### config.mk
export PLATFORM = ihp-sg13g2
export DESIGN_NAME = ring_decoder
export DESIGN_NICKNAME = d
export VERILOG_FILES = /design/src/rtl/ring_pkg.sv /design/src/rtl/ring_decoder_onehot_enc.sv /design/src/rtl/ring_decoder.sv
export SDC_FILE = /design/constraint.sdc
export NUM_CORES = 1
export LEC_CHECK = 0
export ABC_AREA = 1
export BUFFER_PORTS_ARGS = -buffer_cell sg13g2_buf_2
export CORE_MARGIN = 22
export CORE_UTILIZATION = 51
export CTS_BUF_LIST = sg13g2_buf_4 sg13g2_buf_8
export CTS_CLUSTER_DIAMETER = 60
export DETAILED_ROUTE_END_ITERATION = 12
export PLACE_DENSITY_LB_ADDON = 0.25
export SLEW_MARGIN = 20
export SYNTH_ARGS = -nofsm -noshare
export SYNTH_HDL_FRONTEND = slang
export SYNTH_HIERARCHICAL = 1
export SYNTH_SLANG_ARGS = --single-unit
### constraint.sdc
create_clock -name clk -period 1.3 [get_ports clk]
set_input_delay 0.26 -clock clk [delete_from_list [all_inputs] [get_ports clk]]
set_output_delay 0.26 -clock clk [all_outputs]
set_load 0.01 [all_outputs]
### src/rtl/ring_pkg.sv
// Shared types and helpers for the ring counter decoder: FSM state type,
// rotate-left-by-one and a one-hot test on a zero-extended ring vector.
package ring_pkg;

  // Ring vectors are zero-extended to this width so the helpers work for any WIDTH up to it.
  localparam int MAX_W = 32;

  typedef logic [MAX_W-1:0] ring_vec_t;

  typedef enum logic {
    HUNT   = 1'b0,
    LOCKED = 1'b1
  } ring_state_t;

  // Rotate the low w bits left by one: bit i -> bit i+1, bit w-1 -> bit 0.
  function automatic ring_vec_t rotl1(input ring_vec_t v, input int w);
    ring_vec_t r;
    r = '0;
    for (int i = 0; i < MAX_W; i++) begin
      if (i == w - 1) begin
        r[0] = v[i];
      end else if (i < w - 1) begin
        r[i+1] = v[i];
      end
    end
    return r;
  endfunction

  function automatic logic is_onehot(input ring_vec_t v);
    int n;
    n = 0;
    for (int i = 0; i < MAX_W; i++) begin
      n += int'(v[i]);
    end
    return (n == 1);
  endfunction

endpackage

### src/rtl/ring_decoder_onehot_enc.sv
// Combinational one-hot to binary encoder; the index is only meaningful
// when onehot is set.
module onehot_enc
  import ring_pkg::*;
#(
  parameter  int WIDTH = 4,
  localparam int POS_W = $clog2(WIDTH)
) (
  input  logic [WIDTH-1:0] in_vec,
  output logic [POS_W-1:0] idx,
  output logic             onehot
);

  always_comb begin
    idx = '0;
    for (int i = 0; i < WIDTH; i++) begin
      if (in_vec[i]) begin
        idx = idx | POS_W'(i);
      end
    end
    onehot = is_onehot(ring_vec_t'(in_vec));
  end

endmodule

### src/rtl/ring_decoder.sv
// Monitors a one-hot ring counter bus: decodes position, checks one-step
// advances, locks after LOCK_CNT good advances, counts revolutions and breaks.
module ring_decoder
  import ring_pkg::*;
#(
  parameter  int WIDTH    = 4,
  parameter  int LOCK_CNT = 2,
  parameter  int CNT_W    = 8,
  localparam int POS_W    = $clog2(WIDTH)
) (
  input  logic             clk,
  input  logic             rst,
  input  logic [WIDTH-1:0] ring_in,
  output logic [POS_W-1:0] pos,
  output logic             valid,
  output logic             locked,
  output logic             err,
  output logic [CNT_W-1:0] rev_count,
  output logic [CNT_W-1:0] err_count
);

  localparam int OK_W = $clog2(LOCK_CNT + 1);

  ring_state_t      state_q, state_d;
  logic [WIDTH-1:0] in_q, in_d;
  logic             in_v_q, in_v_d;
  logic [OK_W-1:0]  ok_cnt_q, ok_cnt_d, ok_inc;
  logic [POS_W-1:0] pos_q, pos_d;
  logic             valid_q, valid_d;
  logic             err_q, err_d;
  logic [CNT_W-1:0] rev_q, rev_d;
  logic [CNT_W-1:0] errc_q, errc_d;

  logic [POS_W-1:0] enc_idx;
  logic             oh;
  logic             adv_ok;

  onehot_enc #(.WIDTH(WIDTH)) u_enc (
    .in_vec (ring_in),
    .idx    (enc_idx),
    .onehot (oh)
  );

  always_comb begin
    adv_ok   = oh && in_v_q && (ring_vec_t'(ring_in) == rotl1(ring_vec_t'(in_q), WIDTH));
    ok_inc   = ok_cnt_q + OK_W'(1);

    in_d     = ring_in;
    in_v_d   = oh;
    pos_d    = oh ? enc_idx : pos_q;
    valid_d  = oh;
    state_d  = state_q;
    ok_cnt_d = ok_cnt_q;
    err_d    = 1'b0;
    rev_d    = rev_q;
    errc_d   = errc_q;

    case (state_q)
      HUNT: begin
        if (adv_ok) begin
          if (ok_inc == OK_W'(LOCK_CNT)) begin
            state_d  = LOCKED;
            ok_cnt_d = '0;
          end else begin
            ok_cnt_d = ok_inc;
          end
        end else begin
          ok_cnt_d = '0;
        end
      end
      LOCKED: begin
        if (adv_ok) begin
          // Landing on bit 0 means the MSB just wrapped: one full revolution.
          if (ring_in[0]) begin
            rev_d = rev_q + CNT_W'(1);
          end
        end else begin
          state_d  = HUNT;
          err_d    = 1'b1;
          ok_cnt_d = '0;
          if (errc_q != '1) begin
            errc_d = errc_q + CNT_W'(1);
          end
        end
      end
      default: begin
        state_d  = HUNT;
        ok_cnt_d = '0;
      end
    endcase
  end

  always_ff @(posedge clk) begin
    if (rst) begin
      state_q  <= HUNT;
      in_q     <= '0;
      in_v_q   <= 1'b0;
      ok_cnt_q <= '0;
      pos_q    <= '0;
      valid_q  <= 1'b0;
      err_q    <= 1'b0;
      rev_q    <= '0;
      errc_q   <= '0;
    end else begin
      state_q  <= state_d;
      in_q     <= in_d;
      in_v_q   <= in_v_d;
      ok_cnt_q <= ok_cnt_d;
      pos_q    <= pos_d;
      valid_q  <= valid_d;
      err_q    <= err_d;
      rev_q    <= rev_d;
      errc_q   <= errc_d;
    end
  end

  assign pos       = pos_q;
  assign valid     = valid_q;
  assign locked    = (state_q == LOCKED);
  assign err       = err_q;
  assign rev_count = rev_q;
  assign err_count = errc_q;

endmodule

After elaboration in Yosys (flattened, before gate mapping) --
Cells that the tools add are included.
Operators by class: $add $sub $neg 6, eq/ne operators 5, muxes and demuxes 12, bitwise logic cells 2, reductions and logical operators 5
Operators with widths (number):
- adder 32 x 2 -> 32 bit | 2
- equality test 32 x 2 -> 1 bit (second input constant) | 1
- adder 8 x 1 -> 8 bit (second input constant) | 2
- 2-to-1 mux 2 bit | 5
- != test 8 bit (second input constant) | 1
- AND reduction 3 bit | 2
- 2-to-1 mux 1 bit | 5
- equality test 4 bit | 1
- one-hot mux 2 bit (2 select lines) | 1
- adder 1 x 1 -> 2 bit | 1
- adder 2 x 1 -> 2 bit (second input constant) | 1
- equality test 2 bit (second input constant) | 1
- logical AND 1 bit | 2
- != test 2 bit (second input constant) | 1
- NOT 1 bit | 2
- one-hot mux 1 bit (2 select lines) | 1
- OR reduction 2 bit | 1
Storage, ports and cells: register bits 27, output and inout bits 21

Depth between registers and ports, before layout --
Gate-level depths: netlist of the first run.
depth in word-level cells 8, depth in mapped cells 11, depth with buffers taken out 11

Modules after synthesis --
The synthesis of the first run kept the hierarchy.
Modules (own cells, without submodules):
- ring_decoder | times used 1, cells each 160, area an instance 2444.0 um^2
- onehot_enc | times used 1, cells each 12, area an instance 92.5 um^2

Least setup slack after synthesis of the first run --
Ideal clock, no wire load.
kind input -> register, from input port ring_in[1], to register rev_q[4], in the netlist rev_count[4], data arrival time 1.081 ns, required time 1.177 ns, slack 0.096 ns, cell stages on the path 9, cell sequence nor2_2 -> nand3_1 -> nand2_1 -> nand3_1 -> nor2_2 -> nand2_2 -> nor2_2 -> nand2_1 -> a21oi_1
Between the ends: longest elaborated chain between the ends 7
RTL lines:
- from (decl) | RTL line ring_decoder.sv:13 | input logic [WIDTH-1:0] ring_in,
- adder 1 x 1 -> 2 bit | RTL line ring_pkg.sv:33 | n += int'(v[i]);
- adder 32 x 2 -> 32 bit (2 in a row) | RTL line ring_pkg.sv:33
- equality test 32 x 2 -> 1 bit | RTL line ring_pkg.sv:35 | return (n == 1);
- net in_v_d | RTL line ring_decoder.sv:26 | logic in_v_q, in_v_d;
- logical AND 1 bit (2 in a row) | RTL line ring_decoder.sv:45 | adv_ok = oh && in_v_q && (ring_vec_t'(ring_in) == rotl1(ring_vec_t'(in_q), WIDTH));
- AND reduction 3 bit (no source line)
- to (signal assigned) | RTL line ring_decoder.sv:112 | rev_q <= rev_d;
- to (decl) | RTL line ring_decoder.sv:31 | logic [CNT_W-1:0] rev_q, rev_d;
The timed path passes the listed nets, and every way through them passes these cells. A chain may end at the register's enable or synchronous reset.

Final worst setup path of the first run --
from input port ring_in[1], to register rev_q[1], in the netlist rev_count[1]
The elaborated chain is that of the path after synthesis.

==> results of run 1 <==
-- per-layer routing --
layer | routed length (um) | part of all wire [%] | vias to the layer above
Metal3 | 1566 | 38 | 6
Metal4 | 27 | 0.65 | 0
Metal2 | 2563 | 62 | 464
Metal5 | 0 | 0 | -
Metal1 | - | - | 668
-- power groups by stage --
stage               Combinational, mW  Clock, mW  Sequential (mW)
floorplan                      0.0415          0             1.15
global placement               0.0681          0             1.15
detailed placement             0.0706          0             1.15
CTS                            0.0707      0.322             1.14
global route                   0.0809      0.350             1.14
finish                         0.0710      0.309             1.14
-- metrics by stage --
stage / instance area, um^2 / setup TNS, ns / setup WS [ns] / util (%) / instances
CTS: 3095 / 0 / 0.1635 / 64.92 / 237
detailed placement: 3017 / -0.06122 / -0.03562 / 63.28 / 231
global placement: 3017 / -0.0005492 / -0.0005492 / 63.28 / 231
global route: 3095 / 0 / 0.05208 / 64.92 / 237
floorplan: 2725 / 0 / 0.09590 / - / 198
finish: 3095 / 0 / 0.1686 / 64.92 / 237
-- placed cells by master (no fill, tap or decap), types with 4 or more instances in the layout --
cell type	n
buf_1	9
tiehi	27
inv_1	18
buf_4	6
nor2_1	19
nor2b_1	7
a21oi_1	17
o21ai_1	5
nand3_1	13
nand2_1	34
dfrbpq_1	27
nor3_1	4
xnor2_1	4
buf_2	26
nor2_2	5
-- registers in the layout (all words and copies together) (netlist names) --
name,flops
locked,1
in_q,4
pos,2
err,1
valid,1
err_count,8
rev_count,8
ok_cnt_q,2
-- final timing paths --
| path | startpoint | end | slack [ns] |
|---|---|---|---|
| max | ring_in[1] | rev_count[1] | 0.17 |
| min | ring_in[3] | in_q[3] | 0.24 |
| max reg2reg | rev_count[0] | rev_count[7] | 0.19 |
| min reg2reg | ok_cnt_q[1] | ok_cnt_q[1] | 0.28 |
-- critical path, cell delays in order --
cell and delay [ns]:
buf_2 0.07, nor2_2 0.08, nand3_1 0.09, nand2_1 0.06, nand3_1 0.10, nor2_2 0.10
nand3_1 0.22, nor2b_1 0.13, nor2_1 0.06, nor2_1 0.05
-- kinds of logic after synthesis --
kind of cell | after synthesis
AND/OR/NAND/NOR | 90
other | 1
flip-flops | 27
AO/OA/AOI/OAI | 23
XOR/XNOR | 6
buffers and inverters | 25
-- layout make-up --
type	instances	area share [%]
Clock buffer	5	2.345
Clock inverter	1	0.1758
Inverter	22	4.513
Multi-Input combinational cell	119	33.70
Sequential cell	27	42.73
Tie cell	27	6.331
Timing Repair Buffer	36	10.20
==> run metrics, run 1 <==
hold_buf cts 0; post-synthesis mux area share 0%; internal power 1.305 mW; DR WL/cell 17.54 um; Synth Flop Type dfrbpq_1; Required @ worst endpoint 1.38 ns; multi-input combinational cell area 1043 um^2; post-synthesis sequential area ratio 52.15%; global-route wire length before repair 6.825 mm; Die Span Y 114.5 um; largest net degree at the start of global routing 9; sequential cell fraction of total power 74.9%; VDD IR max 5.754 mV; initial antenna violation count 0; Metal2 Usage GRT 13.68%; GR Util Metal3 6.505%; max-fanout violation count 0; critical path fanouts, max 5; count leader, synth nand2_1; Power Total 1.519 mW; YS warnings 4; Fill cells 250; f_max 0.8839 GHz; initial drt markers 77; CP arrival 1.21 ns; Synth Cell Area 2537 um^2; Routed Wire Length 4.156 mm; ranking of synthesized cells by area dfrbpq_1 52%, nand2_1 9.7%, a21oi_1 6.1%; Static Leak 118.0 nW; CTS tree built; combinational power share 4.7%; total CTS buffers 5; Register Area 1323 um^2; clk buf depth 2; I/O Buffers 26; area leader, netlist dfrbpq_1; GPL Wtd Cong 0.4841; grt total ovfl 0; CTS root buf buf_4; share of layout cells above drive strength 1 19.83%; crit start category input port; fin crit period 1.131 ns; Simple-Gate Fraction of Synth Area 29.26%; Clk pwr share 20.4%; Reg2Reg Depth 6; RSZ-0062 raised after global routing no; Slew @ Worst Pin 0.2149 ns; status finished, final reports clean; Pins Over Slew Limit 0; Well Taps 0; largest family of logic cells by synthesized area simple AND/OR/NAND/NOR gates; drt first pass iters 4; type of the worst setup path in2reg; final setup skew 0.001287 ns; synth cell count leaders 34 x nand2_1, 27 x dfrbpq_1, 19 x nor2_1; DRC viols 0; Net Sw Power 0.2137 mW; CP endpoint kind flip-flop; vias in the first global route 1168; Avg Cell Area, Syn 14.75 um^2; Compound-Gate Fraction of Synth Area 8.441%; # IOs 27; most used routing layer Metal2; diode count 0; Horiz. Die Dim 114.5 um; Initial Util 53.20%; final hold vios 0; Detail Placement HPWL 3.400 mm; Metal4 usage 0%; MaxCap Viol Count 0; final worst path period share 87.03%; WHS 0.2384 ns; post-synthesis cell count 172; clock transition at the registers of the reported paths 0.05 ns; worst skew pair latency 0.20 ns; post-synth cell types 23; Setup Buffers After CTS 0; PwrDens 490.7 nW/um^2; TritonCTS sink count 27; GRT Total Usage 4.803%; hold crit path type in2reg; Synth top area share 52.15%; Std-Cell Rows 18; Final setup viols 0; depth of the CTS H-tree 2; Detail Route Antenna Nets 0; Net Sw Frac 14.07%; CORE AREA 4768 um^2; flops & latches, synth 27; Total Die Area 13120 um^2; final-stage net count 244; Via density 4.802; post-CTS resize count 0; Area Overhead vs Synth 22.03%; Slew HR 91.43%; worst hold path depth 2; Vias 1138; area share of xor/xnor cells in the synthesized design 3.433%
(Power assumes the default switching activity.)
==> run 2, diff against run 1 <==
- CORE_UTILIZATION: 51 -> 60
- clock period: 1.3 -> 1.31 ns (I/O delays scaled with it)
==> run metrics, run 2 (same netlist as run 1, synthesis figures left out) <==
drt first pass iters 4 (unchanged); Post-Place Cell Area 3026 um^2 (+0.30%); Area Overhead vs Synth 22.39%; final worst path period share 88.55%; MaxCap Viol Count 0 (unchanged); fin crit period 1.160 ns; diode count 0 (unchanged); RSZ-0062 raised after global routing no; final-stage net count 246 (+0.82%); crit-path max cell delay 0.24 ns (+0.02 ns); Metal3 WL 1.595 mm (+1.9%); # placed instances 233 (+0.87%); post-CTS resize count 0 (unchanged); clock transition at the registers of the reported paths 0.05 ns (about the same); hold_buf cts 0 (unchanged); CP arrival 1.22 ns (about the same); Detail Placement HPWL 3.471 mm (+2.1%); share of layout cells above drive strength 1 19.67% (-0.17 points); CTS root buf buf_4; GRT Total Usage 5.180% (+0.38 points); start point of the critical path err_count[0]; Setup TNS 0 ns (unchanged); f_max 0.8621 GHz; Std-Cell Rows 17 (-1); Slew HR 92.61% (+1.2 points); Vias 1216 (+6.9%); worst skew pair latency 0.19 ns (about the same); Die Span Y 109.0 um (-4.8%); PwrDens 484.7 nW/um^2 (-1.2%); Static Leak 82.81 nW (-30%); Well Taps 0 (unchanged); VDD IR max 4.437 mV (-23%); initial antenna violation count 0 (unchanged); reg2reg start err_count[0]; crit start category flip-flop; commonest non-fill, non-tap cells in the layout 34 x nand2_1, 27 x dfrbpq_1, 27 x tiehi, 27 x buf_2, 19 x nor2_1; status finished, final reports clean; vias in the first global route 1151 (-1.5%); I/O Buffers 26 (unchanged); depth of the CTS H-tree 2 (unchanged); final hold vios 0 (unchanged); Initial Util 60.92% (+7.7 points); Total Die Area 11890 um^2 (-9.4%); Via density 5.088 (+6.0%); critical path fanouts, max 8 (+3); final setup skew 0.001488 ns (+0.0002013 ns); TritonCTS sink count 27 (unchanged); most common cell after layout, fill and taps aside nand2_1; initial drt markers 94 (+22%); GPL Wtd Cong 0.5086 (+5.1%); critical-path cell list nand2_1 -> nor2_2 -> nand2_1 -> inv_2 -> nand2_2 -> nand3_1 -> nand2_1 -> a21oi_1; Required @ worst endpoint 1.37 ns (about the same); Routed Wire Length 4.196 mm (+0.96%); Final Cell Area 3104 um^2 (+0.29%); grt total ovfl 0 (unchanged); DR WL/cell 17.56 um (+0.12%); hold path startpoint rst; Metal4 WL 89 um (+230%); Non-Filler Instances 239 (+0.84%); Detail Route Antenna Nets 0 (unchanged); CP endpoint kind flip-flop; hold crit path type in2reg; global-route wire length before repair 6.969 mm (+2.1%); CP top delay family simple AND/OR/NAND/NOR gates; Most common cell on crit path nand2_1; CORE AREA 4164 um^2 (-13%); # IOs 27 (unchanged); DRC viols 0 (unchanged); clk buf depth 2 (unchanged); type of the worst setup path reg2reg; slowest cell on the critical path dfrbpq_1; Buf/Inv on CP 1 (unchanged); largest net degree at the start of global routing 9 (unchanged); Pins Over Slew Limit 0 (unchanged); wire length on Metal2 2.502 mm (-2.4%); Setup Buffers After CTS 0 (unchanged); Slew @ Worst Pin 0.1852 ns (-0.02970 ns); max-fanout violation count 0 (unchanged); CTS tree built; Final setup viols 0 (unchanged); Horiz. Die Dim 109.0 um (-4.8%); total CTS buffers 5 (unchanged)
[run 2: cell count changes in the layout (fill, tap and decap cells not counted)]
cell   before  now
buf_4       6    5
buf_1       9   11
buf_2      26   27
[run 2: stage by stage]
| step | util (%) | power [mW] | hold WS (ns) | setup slack (ns) |
|---|---|---|---|---|
| 3_5_place_dp | 72.68 | 1.214 | 0.2739 | 0.002354 |
| 5_1_grt | 74.55 | 1.549 | 0.2453 | 0.01323 |
| 6_report | 74.55 | 1.505 | 0.2495 | 0.1500 |
| 3_3_place_gp | 72.68 | 1.212 | 0.2727 | 0.04897 |
| 2_1_floorplan | - | 1.187 | 0.2535 | 0.1039 |
| 4_1_cts | 74.55 | 1.514 | 0.2466 | 0.1655 |
[run 2: worst reg2reg max path, delay by kind of cell (launching register included)]
family | cells | stage delay [ns]
buffers and inverters | 1 | 0.06
and+or+nand+nor | 6 | 0.66
AOI/OAI and AO/OA | 1 | 0.08
DFF | 1 | 0.24
[run 2: cell type report]
cell class                      count  area, um^2
Timing Repair Buffer               38       324.8
Clock inverter                      1       5.443
Inverter                           22       139.7
Tie cell                           27       196.0
Clock buffer                        5       72.58
Sequential cell                    27        1323
Multi-Input combinational cell    119        1043
Fill cell                         183        1060
[run 2: path summary, 6_finish.rpt]
path,end,slack (ns),cells after the start
max,err_count[4],0.15,8
min,err_count[2],0.25,2
max reg2reg,err_count[4],0.15,8
min reg2reg,ok_cnt_q[1],0.28,2
[run 2: layer usage]
layer   global-route usage (%)  part of all wire (%)  vias up
Metal3                   7.198                    38       26
Metal4                       0                   2.1        4
Metal1                       -                     -      675
Metal5                       0                  0.21        -
Metal2                   14.53                    60      511
[run 2: power by group]
part | total, mW | internal [mW] | switching, mW
combinational | 0.0700 | 0.0264 | 0.0437
sequential | 1.13 | 1.13 | 0.00474
clock | 0.305 | 0.143 | 0.161
